<file path="src/rtl/io_port_ctrl_pkg.sv">
// Shared definitions for the memory-mapped I/O port controller:
// word addresses (addr[7:2]), CTRL register bit positions, the key
// debounce state encoding and the default debounce length.
package io_port_pkg;

    // Word addresses, i.e. byte address >> 2
    localparam logic [5:0] ADDR_IN0  = 6'h20;  // 0x80
    localparam logic [5:0] ADDR_IN1  = 6'h21;  // 0x84
    localparam logic [5:0] ADDR_OUT0 = 6'h30;  // 0xC0
    localparam logic [5:0] ADDR_OUT1 = 6'h31;  // 0xC4
    localparam logic [5:0] ADDR_CTRL = 6'h32;  // 0xC8

    // CTRL register bit positions
    localparam int CTRL_PLUS_BIT = 0;
    localparam int CTRL_CHG_BIT  = 1;
    localparam int CTRL_IE_BIT   = 2;

    // 10 ms at 50 MHz
    localparam int DEB_CYCLES_DEF = 500000;

    typedef enum logic [1:0] {
        IDLE,
        PRESS_WAIT,
        HELD,
        REL_WAIT
    } deb_state_t;

endpackage

</file>
<file path="src/rtl/io_port_ctrl_key_debounce.sv">
// Mode-key debouncer: two-flop synchroniser on the raw active-low key,
// then a press/release FSM. A press or release is accepted only after
// DEB_CYCLES consecutive stable samples; an accepted press emits a
// single-cycle toggle pulse.
module key_debounce
    import io_port_pkg::*;
#(
    parameter int DEB_CYCLES = DEB_CYCLES_DEF,
    parameter int DEB_W      = 19
) (
    input  logic clk,
    input  logic resetn,
    input  logic key_n,
    output logic toggle
);

    localparam logic [DEB_W-1:0] CNT_LAST = DEB_W'(DEB_CYCLES - 1);

    logic             key_s1;
    logic             key_s2;
    deb_state_t       state;
    logic [DEB_W-1:0] cnt;

    // Bring the asynchronous key into the clock domain
    always_ff @(posedge clk) begin
        if (!resetn) begin
            key_s1 <= 1'b0;
            key_s2 <= 1'b0;
        end else begin
            key_s1 <= key_n;
            key_s2 <= key_s1;
        end
    end

    // Press/release qualification; toggle is a registered 1-cycle pulse
    always_ff @(posedge clk) begin
        if (!resetn) begin
            state  <= IDLE;
            cnt    <= '0;
            toggle <= 1'b0;
        end else begin
            toggle <= 1'b0;
            case (state)
                IDLE: begin
                    if (!key_s2) begin
                        cnt   <= '0;
                        state <= PRESS_WAIT;
                    end
                end
                PRESS_WAIT: begin
                    if (key_s2) begin
                        state <= IDLE;
                    end else if (cnt == CNT_LAST) begin
                        state  <= HELD;
                        toggle <= 1'b1;
                    end else begin
                        cnt <= cnt + DEB_W'(1);
                    end
                end
                HELD: begin
                    if (key_s2) begin
                        cnt   <= '0;
                        state <= REL_WAIT;
                    end
                end
                REL_WAIT: begin
                    if (!key_s2) begin
                        state <= HELD;
                    end else if (cnt == CNT_LAST) begin
                        state <= IDLE;
                    end else begin
                        cnt <= cnt + DEB_W'(1);
                    end
                end
                default: state <= IDLE;
            endcase
        end
    end

endmodule

</file>
<file path="src/rtl/io_port_ctrl.sv">
// Memory-mapped I/O controller between the CPU data bus and the board
// switch / seven-segment logic. Switch inputs are synchronised and
// change-detected, two output port registers feed the display, and the
// debounced mode key toggles ctrl_plus. Single-cycle req/ack access.
// Optional build macro IO_IRQ_EN adds the CTRL.ie bit and the irq output.
module io_port_ctrl
    import io_port_pkg::*;
#(
    parameter int DEB_CYCLES = DEB_CYCLES_DEF,
    parameter int DEB_W      = 19
) (
    input  logic        clk,
    input  logic        resetn,
    input  logic [7:0]  sw0,
    input  logic [7:0]  sw1,
    input  logic        key_n,
    input  logic        req,
    input  logic        we,
    input  logic [7:0]  addr,
    input  logic [31:0] wdata,
    output logic [31:0] rdata,
    output logic        ack,
    output logic [31:0] out_port0,
    output logic [31:0] out_port1,
    output logic        ctrl_plus,
    output logic        irq
);

    logic [7:0]  sw0_s1, sw0_s2, sw1_s1, sw1_s2;
    logic [7:0]  snap0, snap1;
    logic        chg;
    logic        ie;
    logic        toggle;
    logic [31:0] rd_mux;
    logic [5:0]  sel;
    logic        wr, rd;
    logic        unused_addr_bits;

    assign sel = addr[7:2];
    assign wr  = req & we;
    assign rd  = req & ~we;
    assign unused_addr_bits = ^addr[1:0];

    key_debounce #(
        .DEB_CYCLES (DEB_CYCLES),
        .DEB_W      (DEB_W)
    ) u_deb (
        .clk    (clk),
        .resetn (resetn),
        .key_n  (key_n),
        .toggle (toggle)
    );

    // Two-flop synchronisers for both switch groups
    always_ff @(posedge clk) begin
        if (!resetn) begin
            sw0_s1 <= '0;
            sw0_s2 <= '0;
            sw1_s1 <= '0;
            sw1_s2 <= '0;
        end else begin
            sw0_s1 <= sw0;
            sw0_s2 <= sw0_s1;
            sw1_s1 <= sw1;
            sw1_s2 <= sw1_s1;
        end
    end

    // Change detect against snapshot; a new change beats a CTRL read-clear
    always_ff @(posedge clk) begin
        if (!resetn) begin
            snap0 <= '0;
            snap1 <= '0;
            chg   <= 1'b0;
        end else begin
            snap0 <= sw0_s2;
            snap1 <= sw1_s2;
            if ((sw0_s2 != snap0) || (sw1_s2 != snap1)) begin
                chg <= 1'b1;
            end else if (rd && (sel == ADDR_CTRL)) begin
                chg <= 1'b0;
            end
        end
    end

    // Output ports and display select; a CPU write to CTRL overrides the key toggle
    always_ff @(posedge clk) begin
        if (!resetn) begin
            out_port0 <= '0;
            out_port1 <= '0;
            ctrl_plus <= 1'b0;
        end else begin
            if (wr && (sel == ADDR_OUT0)) out_port0 <= wdata;
            if (wr && (sel == ADDR_OUT1)) out_port1 <= wdata;
            if (wr && (sel == ADDR_CTRL)) begin
                ctrl_plus <= wdata[CTRL_PLUS_BIT];
            end else if (toggle) begin
                ctrl_plus <= ~ctrl_plus;
            end
        end
    end

`ifdef IO_IRQ_EN
    // Interrupt enable bit and registered interrupt
    always_ff @(posedge clk) begin
        if (!resetn) begin
            ie  <= 1'b0;
            irq <= 1'b0;
        end else begin
            if (wr && (sel == ADDR_CTRL)) ie <= wdata[CTRL_IE_BIT];
            irq <= ie & chg;
        end
    end
`else
    assign ie  = 1'b0;
    assign irq = 1'b0;
`endif

    // Read data selection by word address; unmapped words read 0
    always_comb begin
        rd_mux = '0;
        case (sel)
            ADDR_IN0:  rd_mux = {24'b0, sw0_s2};
            ADDR_IN1:  rd_mux = {24'b0, sw1_s2};
            ADDR_OUT0: rd_mux = out_port0;
            ADDR_OUT1: rd_mux = out_port1;
            ADDR_CTRL: begin
                rd_mux[CTRL_PLUS_BIT] = ctrl_plus;
                rd_mux[CTRL_CHG_BIT]  = chg;
                rd_mux[CTRL_IE_BIT]   = ie;
            end
            default: rd_mux = '0;
        endcase
    end

    // One-cycle acknowledge with registered read data
    always_ff @(posedge clk) begin
        if (!resetn) begin
            ack   <= 1'b0;
            rdata <= '0;
        end else begin
            ack   <= req;
            rdata <= rd ? rd_mux : '0;
        end
    end

endmodule

</file>
<file path="config.mk">
export PLATFORM = ihp-sg13g2
export DESIGN_NAME = io_port_ctrl
export DESIGN_NICKNAME = d
export VERILOG_FILES = /design/src/rtl/io_port_ctrl_pkg.sv /design/src/rtl/io_port_ctrl_key_debounce.sv /design/src/rtl/io_port_ctrl.sv
export SDC_FILE = /design/constraint.sdc
export NUM_CORES = 1
export LEC_CHECK = 0
export CAP_MARGIN = 20
export CELL_PAD_IN_SITES_DETAIL_PLACEMENT = 1
export CELL_PAD_IN_SITES_GLOBAL_PLACEMENT = 2
export CORE_MARGIN = 20
export CORE_UTILIZATION = 40
export CTS_CLUSTER_DIAMETER = 200
export CTS_CLUSTER_SIZE = 7
export DETAILED_ROUTE_END_ITERATION = 8
export DONT_BUFFER_PORTS = 1
export GPL_TIMING_DRIVEN = 0
export PLACE_DENSITY = 0.74
export SETUP_SLACK_MARGIN = 0.05
export SYNTH_ARGS = -nofsm -noshare
export SYNTH_HDL_FRONTEND = slang
export SYNTH_SLANG_ARGS = --single-unit
</file>
<file path="constraint.sdc">
create_clock -name clk -period 3.52 [get_ports clk]
set_input_delay 0.176 -clock clk [delete_from_list [all_inputs] [get_ports clk]]
set_output_delay 0.176 -clock clk [all_outputs]
set_load 0.005 [all_outputs]
</file>
After elaboration in Yosys (flattened, before gate mapping):

Index checks and enable logic that the tools add are counted.

* eq/ne operators: 17
* mux-type cells: 20
* reduce and logical (&&, ||, !) cells: 12
* add/sub/neg operators: 1
* bitwise gates (word level): 6

Operators by type and width (number)
* $pmux 29 s4: 1
* $mux 19: 5
* $pmux 19 s4: 1
* $eq 6x6->1 const B: 5
* $add 19x1->19 const B: 1
* $eq 19x19->1 const B: 1
* $ne 8x8->1: 2
* $pmux 3 s5: 1
* $mux 2: 6
* $pmux 2 s4: 1
* $reduce_and 4->1: 2
* $mux 1: 5
* $eq 2x2->1 const B: 2
* $logic_and 1x1->1: 4
* $ne 2x1->1 const B: 2
* $ne 2x2->1 const B: 2
* $not 1->1: 4
* $reduce_bool 2->1: 2
* $ne 3x1->1 const B: 1
* $ne 3x3->1 const B: 1
* $reduce_or 3->1: 1
* $and 1x1->1: 2
* $eq 2x1->1 const B: 1
* $logic_not 2->1: 1
* other kinds (2): 2

* flip-flop bits (word level): 171
* word-level logic and storage cells: 73

Longest topological paths before layout:

Gate-level depths: netlist of the first run.

* depth in word-level cells: 5
* gate-level depth with buffers: 9

Cells and area by module:

Synthesis of the first run repeated with hierarchy kept, for this count alone.

* cell total of the unflattened synthesis: 631
* area total of the unflattened synthesis: 13487.3 sq um

By module, submodules not included
* io_port_ctrl: cells an instance 504, sequential area each 7201.4 sq um, area each 11282.8 sq um, times used 1
* key_debounce: cells an instance 127, sequential area each 1175.7 sq um, area each 2204.5 sq um, times used 1

Least setup slack after synthesis of the first run:

OpenSTA, ideal clock, no wires.

* kind: register to register
* start: register u_deb.cnt[5]
* end: register u_deb.cnt[18]
* required time: 3.398 ns
* period minus slack after synthesis: 1.230 ns
* library setup time: 0.122 ns
* arrival time: 1.108 ns
* cell stages (with the launch flop): 8
* path slack: 2.290 ns
* cell sequence: dfrbpq_1 -> buf_8 -> and4_2 -> and4_1 -> buf_4 -> nand4_1 -> nor3_2 -> mux2_1

* cells in the longest elaborated chain, start to end: 4

RTL lines
* start, declared: line io_port_ctrl_key_debounce.sv:22 `logic [DEB_W-1:0] cnt;`
* start signal, assigned: line io_port_ctrl_key_debounce.sv:57 `cnt <= cnt + DEB_W'(1);`
* start signal, assigned: line io_port_ctrl_key_debounce.sv:72 `cnt <= cnt + DEB_W'(1);`
* $add 19x1->19 or $eq 19x19->1 (tied branches)
* $mux 19 (*): line io_port_ctrl_key_debounce.sv:53, io_port_ctrl_key_debounce.sv:69
* $mux 19, on equally long branches: line io_port_ctrl_key_debounce.sv:67, io_port_ctrl_key_debounce.sv:51
* $pmux 19 s4 (*): line io_port_ctrl_key_debounce.sv:43 `case (state)`

Mark *: on every way between the ends. The rest lies on a longest branch, timed or not. The select of a mux whose other input is x is not followed.
A chain may end at the register's enable or synchronous reset.

Final worst setup path of the first run:

* start: input port addr[4]
* end: register out_port1[4]

* cells in the longest elaborated chain, start to end: 2

RTL lines
* start, declared: line io_port_ctrl.sv:19 `input logic [7:0] addr,`
* $eq 6x6->1: line io_port_ctrl.sv:94 `if (wr && (sel == ADDR_OUT1)) out_port1 <= wdata;`
* $logic_and 1x1->1: line io_port_ctrl.sv:94
* end signal, assigned: line io_port_ctrl.sv:94
* end, declared: line io_port_ctrl.sv:24 `output logic [31:0] out_port1,`

No other way between the ends.

==> results of run 1 <==
cells in the final DEF, fill, tap and decap left out, types with 2 or more instances in the layout:
cell                  instances
sg13g2_a21oi_1               44
sg13g2_a22oi_1               26
sg13g2_and2_1                88
sg13g2_and3_1                 4
sg13g2_and4_1                 7
sg13g2_buf_1                 62
sg13g2_buf_16                16
sg13g2_buf_2                  6
sg13g2_buf_4                  4
sg13g2_buf_8                 43
sg13g2_dfrbpq_1             171
sg13g2_dlygate4sd3_1         54
sg13g2_inv_1                 18
sg13g2_mux2_1                34
sg13g2_mux4_1                 6
sg13g2_nand2_1               43
sg13g2_nand2b_1              43
sg13g2_nand3_1               19
sg13g2_nand3b_1               2
sg13g2_nand4_1               12
sg13g2_nor2_1                38
sg13g2_nor2b_1               10
sg13g2_nor3_1                 3
sg13g2_nor3_2                 3
sg13g2_nor4_1                 2
sg13g2_nor4_2                 2
sg13g2_o21ai_1               14
sg13g2_or2_1                  2
sg13g2_or3_1                  2
sg13g2_tiehi                171
sg13g2_xnor2_1               18
sg13g2_xor2_1                 8
routing by layer:
layer | global-route usage | vias up
Metal4 | 0 | 0
Metal3 | 0.1305 | 44
Metal2 | 0.2053 | 2371
Metal5 | 0 | -
Metal1 | - | 2839
cell families after synthesis:
logic type | Yosys count | share of synthesized area
and+or+nand+nor | 282 | 0.1887
DFF | 171 | 0.6171
AOI/OAI and AO/OA | 85 | 0.06061
buffers and inverters | 53 | 0.04237
muxes | 40 | 0.06229
xor gates and xnor gates | 26 | 0.02780
other | 2 | 0.001069
final cells by class:
cell class / count / share of cell area
sequential: 171 / 0.4782
multi-input combinational: 433 / 0.2631
clock buffer: 49 / 0.08587
tie: 172 / 0.07127
timing repair buffer: 90 / 0.06526
buffer: 46 / 0.03066
clock inverter: 11 / 0.003418
inverter: 7 / 0.002175
final timing paths:
| path | start | endpoint | slack [ns] | cells past startpoint |
|---|---|---|---|---|
| worst max register to register | u_deb.cnt[15]$_SDFFE_PN0P_ | u_deb.cnt[5]$_SDFFE_PN0P_ | 2.14 | 7 |
| worst max-delay path | addr[4] | out_port1[4]$_SDFFE_PN0P_ | 2.00 | 9 |
| worst min-delay path | wdata[6] | out_port0[6]$_SDFFE_PN0P_ | 0.02 | 2 |
| worst min register to register | sw0_s1[4]$_SDFF_PN0_ | sw0_s2[4]$_SDFF_PN0_ | 0.26 | 1 |
sequential cells by signal, summed over array words and instances, names as in the netlist, 2 cells and up:
| signal | count |
|---|---|
| out_port0 | 32 |
| out_port1 | 32 |
| rdata | 32 |
| snap0 | 8 |
| snap1 | 8 |
| sw0_s1 | 8 |
| sw0_s2 | 8 |
| sw1_s1 | 8 |
| sw1_s2 | 8 |
| u_deb.cnt | 19 |
| u_deb.state | 2 |
power by group:
part | switching (mW) | internal (mW)
combinational | 0.0740 | 0.0679
sequential | 0.0105 | 2.66
clock | 0.644 | 1.36
total | 0.729 | 4.08
through the flow:
step	utilization	hold WS [ns]	total power [mW]	worst slack, ns
2_1_floorplan	-	0.2490	2.761	2.290
3_3_place_gp	0.4440	0.2520	2.782	2.156
3_5_place_dp	0.4518	0.2520	2.791	1.601
4_1_cts	0.5242	0.0001701	4.840	1.985
5_1_grt	0.5251	0.003722	4.951	1.836
6_report	0.5251	0.02209	4.814	2.003
==> results.sh, run 1 <==
export IMPL_result_of_the_run="complete, but fails checks"
export IMPL_failing_checks="max-fanout violations"
export IMPL_die_width_um=224.2
export IMPL_final_period_minus_worst_setup_slack_ns=1.517
export IMPL_grtUsageTotal=0.08196
export IMPL_cts_sink_count=171
export IMPL_metal4_routed_length_um=185
export IMPL_dr_first_iter_drc_count=189
export IMPL_post_synth_top_count_cell="sg13g2_dfrbpq_1"
export IMPL_synth_top_cells_by_count="171 x sg13g2_dfrbpq_1, 88 x sg13g2_and2_1, 44 x sg13g2_a21oi_1, 43 x sg13g2_nand2_1, 43 x sg13g2_nand2b_1"
export IMPL_post_layout_nonfiller_instances=979
export IMPL_area_share_of_the_largest_cell_type_after_synthesis=0.6171
export IMPL_cp_start_kind="input port"
export IMPL_peakVddDrop_mv=5.127
export IMPL_placeableCoreArea_sq_um=33360
export IMPL_timing_final_crit_share=0.4309
export IMPL_timing_critical_path_fanout_max=8
export IMPL_metal3_wirelength_um=13470
export IMPL_cts_resized=0
export IMPL_syn_avg_cell_area_sq_um=20.60
export IMPL_post_synth_inst_count=659
export IMPL_avgViaCountPerCell=5.367
export IMPL_globalRoute_totalOverflow=0
export IMPL_area_growth_synth_to_final_pct=29.03
export IMPL_synth_unique_cells=34
export IMPL_number_of_buffers_and_inverters_on_the_critical_path=4
export IMPL_drive_above_1_share=0.07763
export IMPL_cts_root_buf="sg13g2_buf_8"
export IMPL_first_pass_grt_wire_length_um=45930
export IMPL_post_route_drc_violation_count=0
export IMPL_cp_data_arrival_time_ns=1.75
export IMPL_holdCritPathClass="input port to register"
export IMPL_tightest_slew_ns=0.3751
export IMPL_number_of_warning_messages_in_the_yosys_log=1
export IMPL_total_leakage_power_nw=1020
export IMPL_setup_repair_bufs_after_cts=0
export IMPL_largest_net_degree_at_the_start_of_global_routing=17
export IMPL_clock_buffer_count_from_cts=49
export IMPL_final_hold_viol_count=0
export IMPL_detailed_place_area_sq_um=15070
export IMPL_cells_after_dpl=865
export IMPL_final_cell_area_sq_um=17520
export IMPL_maxCapViolCount=0
export IMPL_clock_skew_ns=0.006897
export IMPL_largest_area_contributor_in_the_synthesized_netlist="sg13g2_dfrbpq_1"
export IMPL_detailedPlacementHpwl_um=23850
export IMPL_power_density_nw_per_um2=274.9
export IMPL_floorplan_rows=48
export IMPL_slew_headroom=0.8504
export IMPL_n_tap_cell=0
export IMPL_synth_seq_cells=171
export IMPL_clkSlewWorstSetupHoldPaths_ns=0.03
export IMPL_timing_critical_path_max_delay_family="buffers and inverters"
export IMPL_routed_wl_um=30680
export IMPL_floorplan_die_height_um=224.2
export IMPL_synth_area_sq_um=13580
export IMPL_timing_worst_setup_path_type="input port to register"
export IMPL_ios=160
export IMPL_final_max_slew_viol_count=0
export IMPL_metal2Wirelength_um=17030
export IMPL_area_taken_by_flip_flops_and_latches_sq_um=8377
export IMPL_crit_path_cell_trace="or2_1, nor3_2, nor2b_1, buf_4, buf_1, buf_8, buf_1, nand2_1, a21oi_1"
export IMPL_initial_standard_cell_utilization_of_the_core=0.4070
export IMPL_insertedDiodeCount=0
export IMPL_critical_path_required_ns=3.75
export IMPL_floorplan_die_area_sq_um=50280
export IMPL_cts_hold_repair_buffers=52
export IMPL_route_antenna_remaining_nets=0
export IMPL_final_setup_viol_count=0
export IMPL_number_of_fillers_in_the_final_layout=2089
export IMPL_cts_max_level=5
export IMPL_tritonroute_pass_1_iters=4
export IMPL_buffer_ports_inserted=0
export IMPL_routability_cong=0.5937
export IMPL_count_of_vias_placed_by_the_detailed_router=5254
export IMPL_top_layer="Metal4"
export IMPL_synthTopCellsByArea="sg13g2_dfrbpq_1 62%, sg13g2_and2_1 5.9%, sg13g2_mux2_1 4.5%"
export IMPL_antenna_found_initial=0
export IMPL_timing_critical_path_to_type="register"
export IMPL_critPathSlowestCell="sg13g2_nor3_2"
export IMPL_seq_total_area_yosys=0.6171
export IMPL_drt_wirelength_per_cell_um=31.34
export IMPL_fanout_violations=1
export IMPL_clock_latency_ns=0.37
export IMPL_cts_tree="done"
export IMPL_synth_main_ff_cell="sg13g2_dfrbpq_1"
export IMPL_setup_total_negative_slack_ns=0
export IMPL_max_freq_mhz=659.2
export IMPL_critical_path_top_cell_by_count="sg13g2_buf_1"
export IMPL_setup_repair_after_global_routing_missed_its_margin="false"
export IMPL_timing_critical_path_slowest_cell_delay_ns=0.29
export IMPL_first_global_vias=5736
export IMPL_cts_max_path_buffers=3
export IMPL_multi_input_area_sq_um=4609
export IMPL_layout_nets=1031
Note: power is estimated with default switching activity, not from simulation.
==> run 2: changes to the inputs <==
--- a/config.mk
+++ b/config.mk
@@ -9,7 +9,7 @@
 export CELL_PAD_IN_SITES_DETAIL_PLACEMENT = 1
 export CELL_PAD_IN_SITES_GLOBAL_PLACEMENT = 2
 export CORE_MARGIN = 20
-export CORE_UTILIZATION = 40
+export CORE_UTILIZATION = 38
 export CTS_CLUSTER_DIAMETER = 200
 export CTS_CLUSTER_SIZE = 7
 export DETAILED_ROUTE_END_ITERATION = 8
==> constraint.sdc (replaced) <==
create_clock -name clk -period 1.35 [get_ports clk]
set_input_delay 0.0675 -clock clk [delete_from_list [all_inputs] [get_ports clk]]
set_output_delay 0.0675 -clock clk [all_outputs]
set_load 0.005 [all_outputs]
==> results.sh, run 2 (same netlist as run 1, synthesis figures left out) <==
export IMPL_floorplan_rows=49
export IMPL_floorplan_die_height_um=229.0
export IMPL_holdCritPathClass="input port to register"
export IMPL_final_critical_path_setup_slack_ns=0.07018
export IMPL_peakVddDrop_mv=11.10
export IMPL_crit_path_cell_trace="and4_1, buf_8, and4_1, buf_8, nand4_1, nor3_2, mux2_1"
export IMPL_globalRoute_totalOverflow=0
export IMPL_metal4_global_route_usage=0
export IMPL_avgViaCountPerCell=5.382
export IMPL_insertedDiodeCount=0
export IMPL_grt_busiest_layer="Metal2"
export IMPL_clock_skew_ns=0.01747
export IMPL_timing_critical_path_slowest_cell_delay_ns=0.20
export IMPL_first_pass_grt_wire_length_um=45590
export IMPL_r2r_worst_path_cells=7
export IMPL_cp_start_kind="register"
export IMPL_post_route_drc_violation_count=0
export IMPL_grtUsageTotal=0.07783
export IMPL_cts_root_buf="sg13g2_buf_8"
export IMPL_result_of_the_run="complete, but fails checks"
export IMPL_regToRegSetupSlack_ns=0.07
export IMPL_cells_after_dpl=865
export IMPL_power_density_nw_per_um2=703.1
export IMPL_layout_nets=1053
export IMPL_layout_cells_most_common_list="171 x sg13g2_tiehi, 162 x sg13g2_dfrbpq_1, 88 x sg13g2_and2_1, 72 x sg13g2_buf_1, 59 x sg13g2_dlygate4sd3_1"
export IMPL_globalRoutemetal2Util=0.1958
export IMPL_timing_critical_path_to_type="register"
export IMPL_critical_path_required_ns=1.60
export IMPL_route_antenna_remaining_nets=0
export IMPL_antenna_found_initial=0
export IMPL_largest_net_degree_at_the_start_of_global_routing=17
export IMPL_detailed_place_area_sq_um=15070
export IMPL_floorplan_die_area_sq_um=52450
export IMPL_dr_first_iter_drc_count=143
export IMPL_timing_rr_end="u_deb.cnt[18]$_SDFFE_PN0P_"
export IMPL_drt_wirelength_per_cell_um=30.43
export IMPL_detailedPlacementHpwl_um=23770
export IMPL_clock_buffer_count_from_cts=49
export IMPL_number_of_fillers_in_the_final_layout=2213
export IMPL_post_layout_nonfiller_instances=1001
export IMPL_first_global_vias=6001
export IMPL_count_of_vias_placed_by_the_detailed_router=5387
export IMPL_fanout_violations=1
export IMPL_cts_max_level=5
export IMPL_buffer_ports_inserted=0
export IMPL_placeableCoreArea_sq_um=34940
export IMPL_cts_max_path_buffers=3
export IMPL_max_freq_mhz=781.4
export IMPL_failing_checks="max-fanout violations"
export IMPL_drive_above_1_share=0.09291
export IMPL_clock_latency_ns=0.38
export IMPL_clkSlewWorstSetupHoldPaths_ns=0.03
export IMPL_critical_path_reg2reg_startpoint="u_deb.cnt[0]$_SDFFE_PN0P_"
export IMPL_area_growth_synth_to_final_pct=31.11
export IMPL_place_worst_setup_slack_ns=-0.4946
export IMPL_mostFrequentLayoutCell="sg13g2_tiehi"
export IMPL_routed_wl_um=30460
export IMPL_maxCapViolCount=0
export IMPL_routability_cong=0.5097
export IMPL_min_path_cells=3
export IMPL_layout_top_registers="out_port0 x32, out_port1 x32, rdata x32"
export IMPL_total_leakage_power_nw=1100
export IMPL_tritonroute_pass_1_iters=4
export IMPL_n_tap_cell=0
export IMPL_tightest_slew_ns=0.3748
export IMPL_endpoint="u_deb.cnt[18]$_SDFFE_PN0P_"
export IMPL_slew_headroom=0.8505
export IMPL_final_period_minus_worst_setup_slack_ns=1.280
export IMPL_cp_data_arrival_time_ns=1.53
export IMPL_timing_critical_path_fanout_max=5
export IMPL_final_setup_viol_count=0
export IMPL_cts_tree="done"
export IMPL_final_cell_area_sq_um=17800
export IMPL_grtUsagemetal3=0.1233
export IMPL_timing_final_crit_share=0.9480
export IMPL_initial_standard_cell_utilization_of_the_core=0.3885
export IMPL_final_hold_viol_count=0
export IMPL_startpoint="u_deb.cnt[0]$_SDFFE_PN0P_"
export IMPL_ios=160
export IMPL_cts_sink_count=171
export IMPL_timing_worst_setup_path_type="register to register"
export IMPL_setup_repair_after_global_routing_missed_its_margin="true"
export IMPL_final_max_slew_viol_count=0
export IMPL_die_width_um=229.0
export IMPL_critPathSlowestCell="sg13g2_dfrbpq_2"
==> run 2: critical path, delay by kind of cell (launching register included) <==
kind          cells  cell delay, ns
simple gates      4            0.63
flops             1            0.20
mux               1            0.17
buf+inv           2            0.16
==> run 2: final cells by class <==
type	instances	area, sq um	area share
tie cells	172	1248	0.07013
flip-flops and latches	171	8393	0.4716
inverters	7	38.10	0.002141
plain buffers	46	566.1	0.03180
multi-input cells	433	4612	0.2591
clock inverters	11	59.88	0.003364
repair buffers	112	1377	0.07737
clock buffers	49	1504	0.08451
==> run 2: how the worst min path moves through the flow <==
stage | to | from
after global placement | sw0_s1[4]$_SDFF_PN0_ | sw0[4]
final | rdata[2]$_SDFF_PN0_ | addr[7]
after global routing | rdata[8]$_SDFF_PN0_ | addr[6]
after CTS | rdata[8]$_SDFF_PN0_ | addr[6]
after detailed placement | sw1_s1[6]$_SDFF_PN0_ | sw1[6]
after floorplan | ack$_SDFF_PN0_ | req
==> run 2: per-stage QoR <==
step	TNS [ns]	hold slack, ns	utilization	total power, mW
floorplan	0	0.1540	-	7.199
global placement	0	0.1599	0.4238	7.255
detailed placement	-23.47	0.1604	0.4313	7.277
CTS	0	0.003355	0.5055	12.59
global route	0	0.03778	0.5094	12.90
finish	0	0.02710	0.5094	12.51
==> run 2: report_power, final <==
group	internal [mW]	switching, mW	total (mW)
logic	0.181	0.196	0.377
registers	6.94	0.0282	6.97
clock network	3.54	1.63	5.17
total	10.7	1.86	12.5
==> run 2: routing by layer <==
metal	wire length, um	share of wire
Metal3	13350	0.44
Metal5	0	0
Metal4	239	0.0078
Metal2	16870	0.55
==> run 2: repair_timing <==
item                                    4_1_cts  5_1_grt
endpoints found under the hold margin        87        0
pin swaps                                     3       11
endpoints found under the setup margin       46       20
setup buffers                                 5       12
hold buffers                                 59        0
resized for setup                             5       14
==> run 3: changes to the inputs <==
--- a/config.mk
+++ b/config.mk
@@ -16,7 +16,7 @@
 export DONT_BUFFER_PORTS = 1
 export GPL_TIMING_DRIVEN = 0
 export PLACE_DENSITY = 0.74
-export SETUP_SLACK_MARGIN = 0.05
+export RECOVER_POWER = 25
 export SYNTH_ARGS = -nofsm -noshare
 export SYNTH_HDL_FRONTEND = slang
 export SYNTH_SLANG_ARGS = --single-unit
==> results.sh, run 3 (same netlist as run 1, synthesis figures left out) <==
export IMPL_post_route_drc_violation_count=0
export IMPL_slew_headroom=0.8507
export IMPL_layout_top_registers="out_port0 x32, out_port1 x32, rdata x32"
export IMPL_maxCapViolCount=0
export IMPL_insertedDiodeCount=0
export IMPL_grt_busiest_layer="Metal2"
export IMPL_result_of_the_run="complete, but fails checks"
export IMPL_final_critical_path_setup_slack_ns=0.03604
export IMPL_dr_first_iter_drc_count=155
export IMPL_first_global_vias=5981
export IMPL_detailed_place_area_sq_um=15070
export IMPL_drive_above_1_share=0.08735
export IMPL_cts_max_level=5
export IMPL_min_path_cells=4
export IMPL_grtUsageTotal=0.07744
export IMPL_clock_skew_ns=0.01776
export IMPL_switching_power_mw=1.854
export IMPL_metal4_global_route_usage=0
export IMPL_r2r_worst_path_cells=7
export IMPL_fanout_violations=1
export IMPL_timing_critical_path_slowest_cell_delay_ns=0.20
export IMPL_ios=160
export IMPL_buffer_ports_inserted=0
export IMPL_timing_final_crit_share=0.9733
export IMPL_globalRoute_totalOverflow=0
export IMPL_timing_worst_setup_path_type="register to register"
export IMPL_pwr_share_comb=0.030
export IMPL_antenna_found_initial=0
export IMPL_floorplan_rows=49
export IMPL_clock_latency_ns=0.38
export IMPL_timing_critical_path_fanout_max=6
export IMPL_floorplan_die_area_sq_um=52450
export IMPL_n_tap_cell=0
export IMPL_holdCritPathClass="input port to register"
export IMPL_final_period_minus_worst_setup_slack_ns=1.314
export IMPL_peakVddDrop_mv=11.11
export IMPL_sequentialPowerShare=0.557
export IMPL_timing_critical_path_max_delay_family="simple AND/OR/NAND/NOR gates"
export IMPL_post_layout_nonfiller_instances=996
export IMPL_critPathSlowestCell="sg13g2_dfrbpq_2"
export IMPL_final_cell_area_sq_um=17730
export IMPL_final_max_slew_viol_count=0
export IMPL_tightest_slew_ns=0.3745
export IMPL_mostFrequentLayoutCell="sg13g2_tiehi"
export IMPL_layout_nets=1048
export IMPL_cts_max_path_buffers=3
export IMPL_clkSlewWorstSetupHoldPaths_ns=0.03
export IMPL_layout_cells_most_common_list="171 x sg13g2_tiehi, 164 x sg13g2_dfrbpq_1, 88 x sg13g2_and2_1, 72 x sg13g2_buf_1, 57 x sg13g2_dlygate4sd3_1"
export IMPL_crit_path_cell_trace="and4_1, buf_8, and4_1, buf_8, nand4_1, nor3_2, mux2_1"
export IMPL_number_of_fillers_in_the_final_layout=2214
export IMPL_first_pass_grt_wire_length_um=45400
export IMPL_avgViaCountPerCell=5.411
export IMPL_die_width_um=229.0
export IMPL_routed_wl_um=30240
export IMPL_total_leakage_power_nw=1104
export IMPL_detailedPlacementHpwl_um=23770
export IMPL_power_share_switching=0.1482
export IMPL_multi_input_area_sq_um=4609
export IMPL_final_setup_viol_count=0
export IMPL_largest_net_degree_at_the_start_of_global_routing=17
export IMPL_power_density_nw_per_um2=705.5
export IMPL_count_of_vias_placed_by_the_detailed_router=5389
export IMPL_floorplan_die_height_um=229.0
export IMPL_cp_data_arrival_time_ns=1.57
export IMPL_place_worst_setup_slack_ns=-0.4946
export IMPL_cts_root_buf="sg13g2_buf_8"
export IMPL_grtUsagemetal3=0.1234
export IMPL_routability_cong=0.5097
export IMPL_max_freq_mhz=761.1
export IMPL_globalRoutemetal2Util=0.1939
export IMPL_clock_buffer_count_from_cts=49
export IMPL_finalCoreUtilization=0.5075
export IMPL_final_hold_viol_count=0
export IMPL_cts_sink_count=171
export IMPL_tritonroute_pass_1_iters=4
export IMPL_cells_after_dpl=865
export IMPL_clkPwrFrac=0.413
export IMPL_drt_wirelength_per_cell_um=30.36
export IMPL_intPower_mw=10.66
export IMPL_cp_start_kind="register"
export IMPL_failing_checks="max-fanout violations"
export IMPL_cts_tree="done"
export IMPL_number_of_buffers_and_inverters_on_the_critical_path=2
export IMPL_timing_critical_path_to_type="register"
export IMPL_area_taken_by_flip_flops_and_latches_sq_um=8390
export IMPL_area_growth_synth_to_final_pct=30.62
export IMPL_placeableCoreArea_sq_um=34940
export IMPL_path_depth=7
export IMPL_critical_path_required_ns=1.61
export IMPL_report_power_total_mw=12.51
export IMPL_initial_standard_cell_utilization_of_the_core=0.3885
export IMPL_route_antenna_remaining_nets=0
## run 3: changes by cell type in the layout (fill, tap and decap cells not counted)
cell / delta
sg13g2_nor2b_1: +1
sg13g2_dfrbpq_2: -2
sg13g2_dfrbpq_1: +2
sg13g2_dlygate4sd3_1: -2
sg13g2_nor2b_2: -1
sg13g2_buf_2: -3
## run 3: worst paths after layout
check	endpoint	slack, ns	from
setup reg to reg	u_deb.cnt[18]$_SDFFE_PN0P_	0.04	u_deb.cnt[2]$_SDFFE_PN0P_
hold reg to reg	sw0_s2[7]$_SDFF_PN0_	0.25	sw0_s1[7]$_SDFF_PN0_
setup / recovery	u_deb.cnt[18]$_SDFFE_PN0P_	0.04	u_deb.cnt[2]$_SDFFE_PN0P_
hold / removal	rdata[0]$_SDFF_PN0_	0.03	addr[6]
## run 3: layer usage
metal   routed length [um]  share of wire
Metal5                   0              0
Metal2               16640           0.55
Metal3               13300           0.44
Metal4                 295         0.0098
## run 3: worst register-to-register path: stages, from the launching register on
cell and delay, ns:
sg13g2_dfrbpq_2 0.20, sg13g2_and4_1 0.18, sg13g2_buf_8 0.08, sg13g2_and4_1 0.17, sg13g2_buf_8 0.09, sg13g2_nand4_1 0.18, sg13g2_nor3_2 0.13, sg13g2_mux2_1 0.17
## run 3: cell type report
cell class,count,area share
tie cells,172,0.07040
clock buffers,49,0.08483
plain buffers,46,0.03182
flip-flops and latches,171,0.4731
inverters,7,0.002149
repair buffers,107,0.07439
clock inverters,11,0.003377
multi-input cells,433,0.2599
## run 3: power by group through the flow
stage | Combinational, mW | Sequential [mW] | Clock (mW)
after floorplan | 0.189 | 7.01 | 0
after global placement | 0.235 | 7.02 | 0
after detailed placement | 0.255 | 7.02 | 0
after CTS | 0.368 | 6.96 | 5.26
after global routing | 0.421 | 6.96 | 5.51
final | 0.377 | 6.97 | 5.17
## run 3: stage by stage
| stage | hold WS [ns] | TNS, ns |
|---|---|---|
| 6_report | 0.02582 | 0 |
| 4_1_cts | 0.002667 | 0 |
| 3_3_place_gp | 0.1599 | 0 |
| 3_5_place_dp | 0.1604 | -23.47 |
| 5_1_grt | 0.03778 | -0.001779 |
| 2_1_floorplan | 0.1540 | 0 |
## run 3: repair_timing
action,4_1_cts,5_1_grt
setup buffers,3,11
endpoints found under the setup margin,33,23
hold buffers,58,0
hold endpoints to repair,87,0
pin swaps,2,7
resized for setup,2,13
gates cloned,0,0
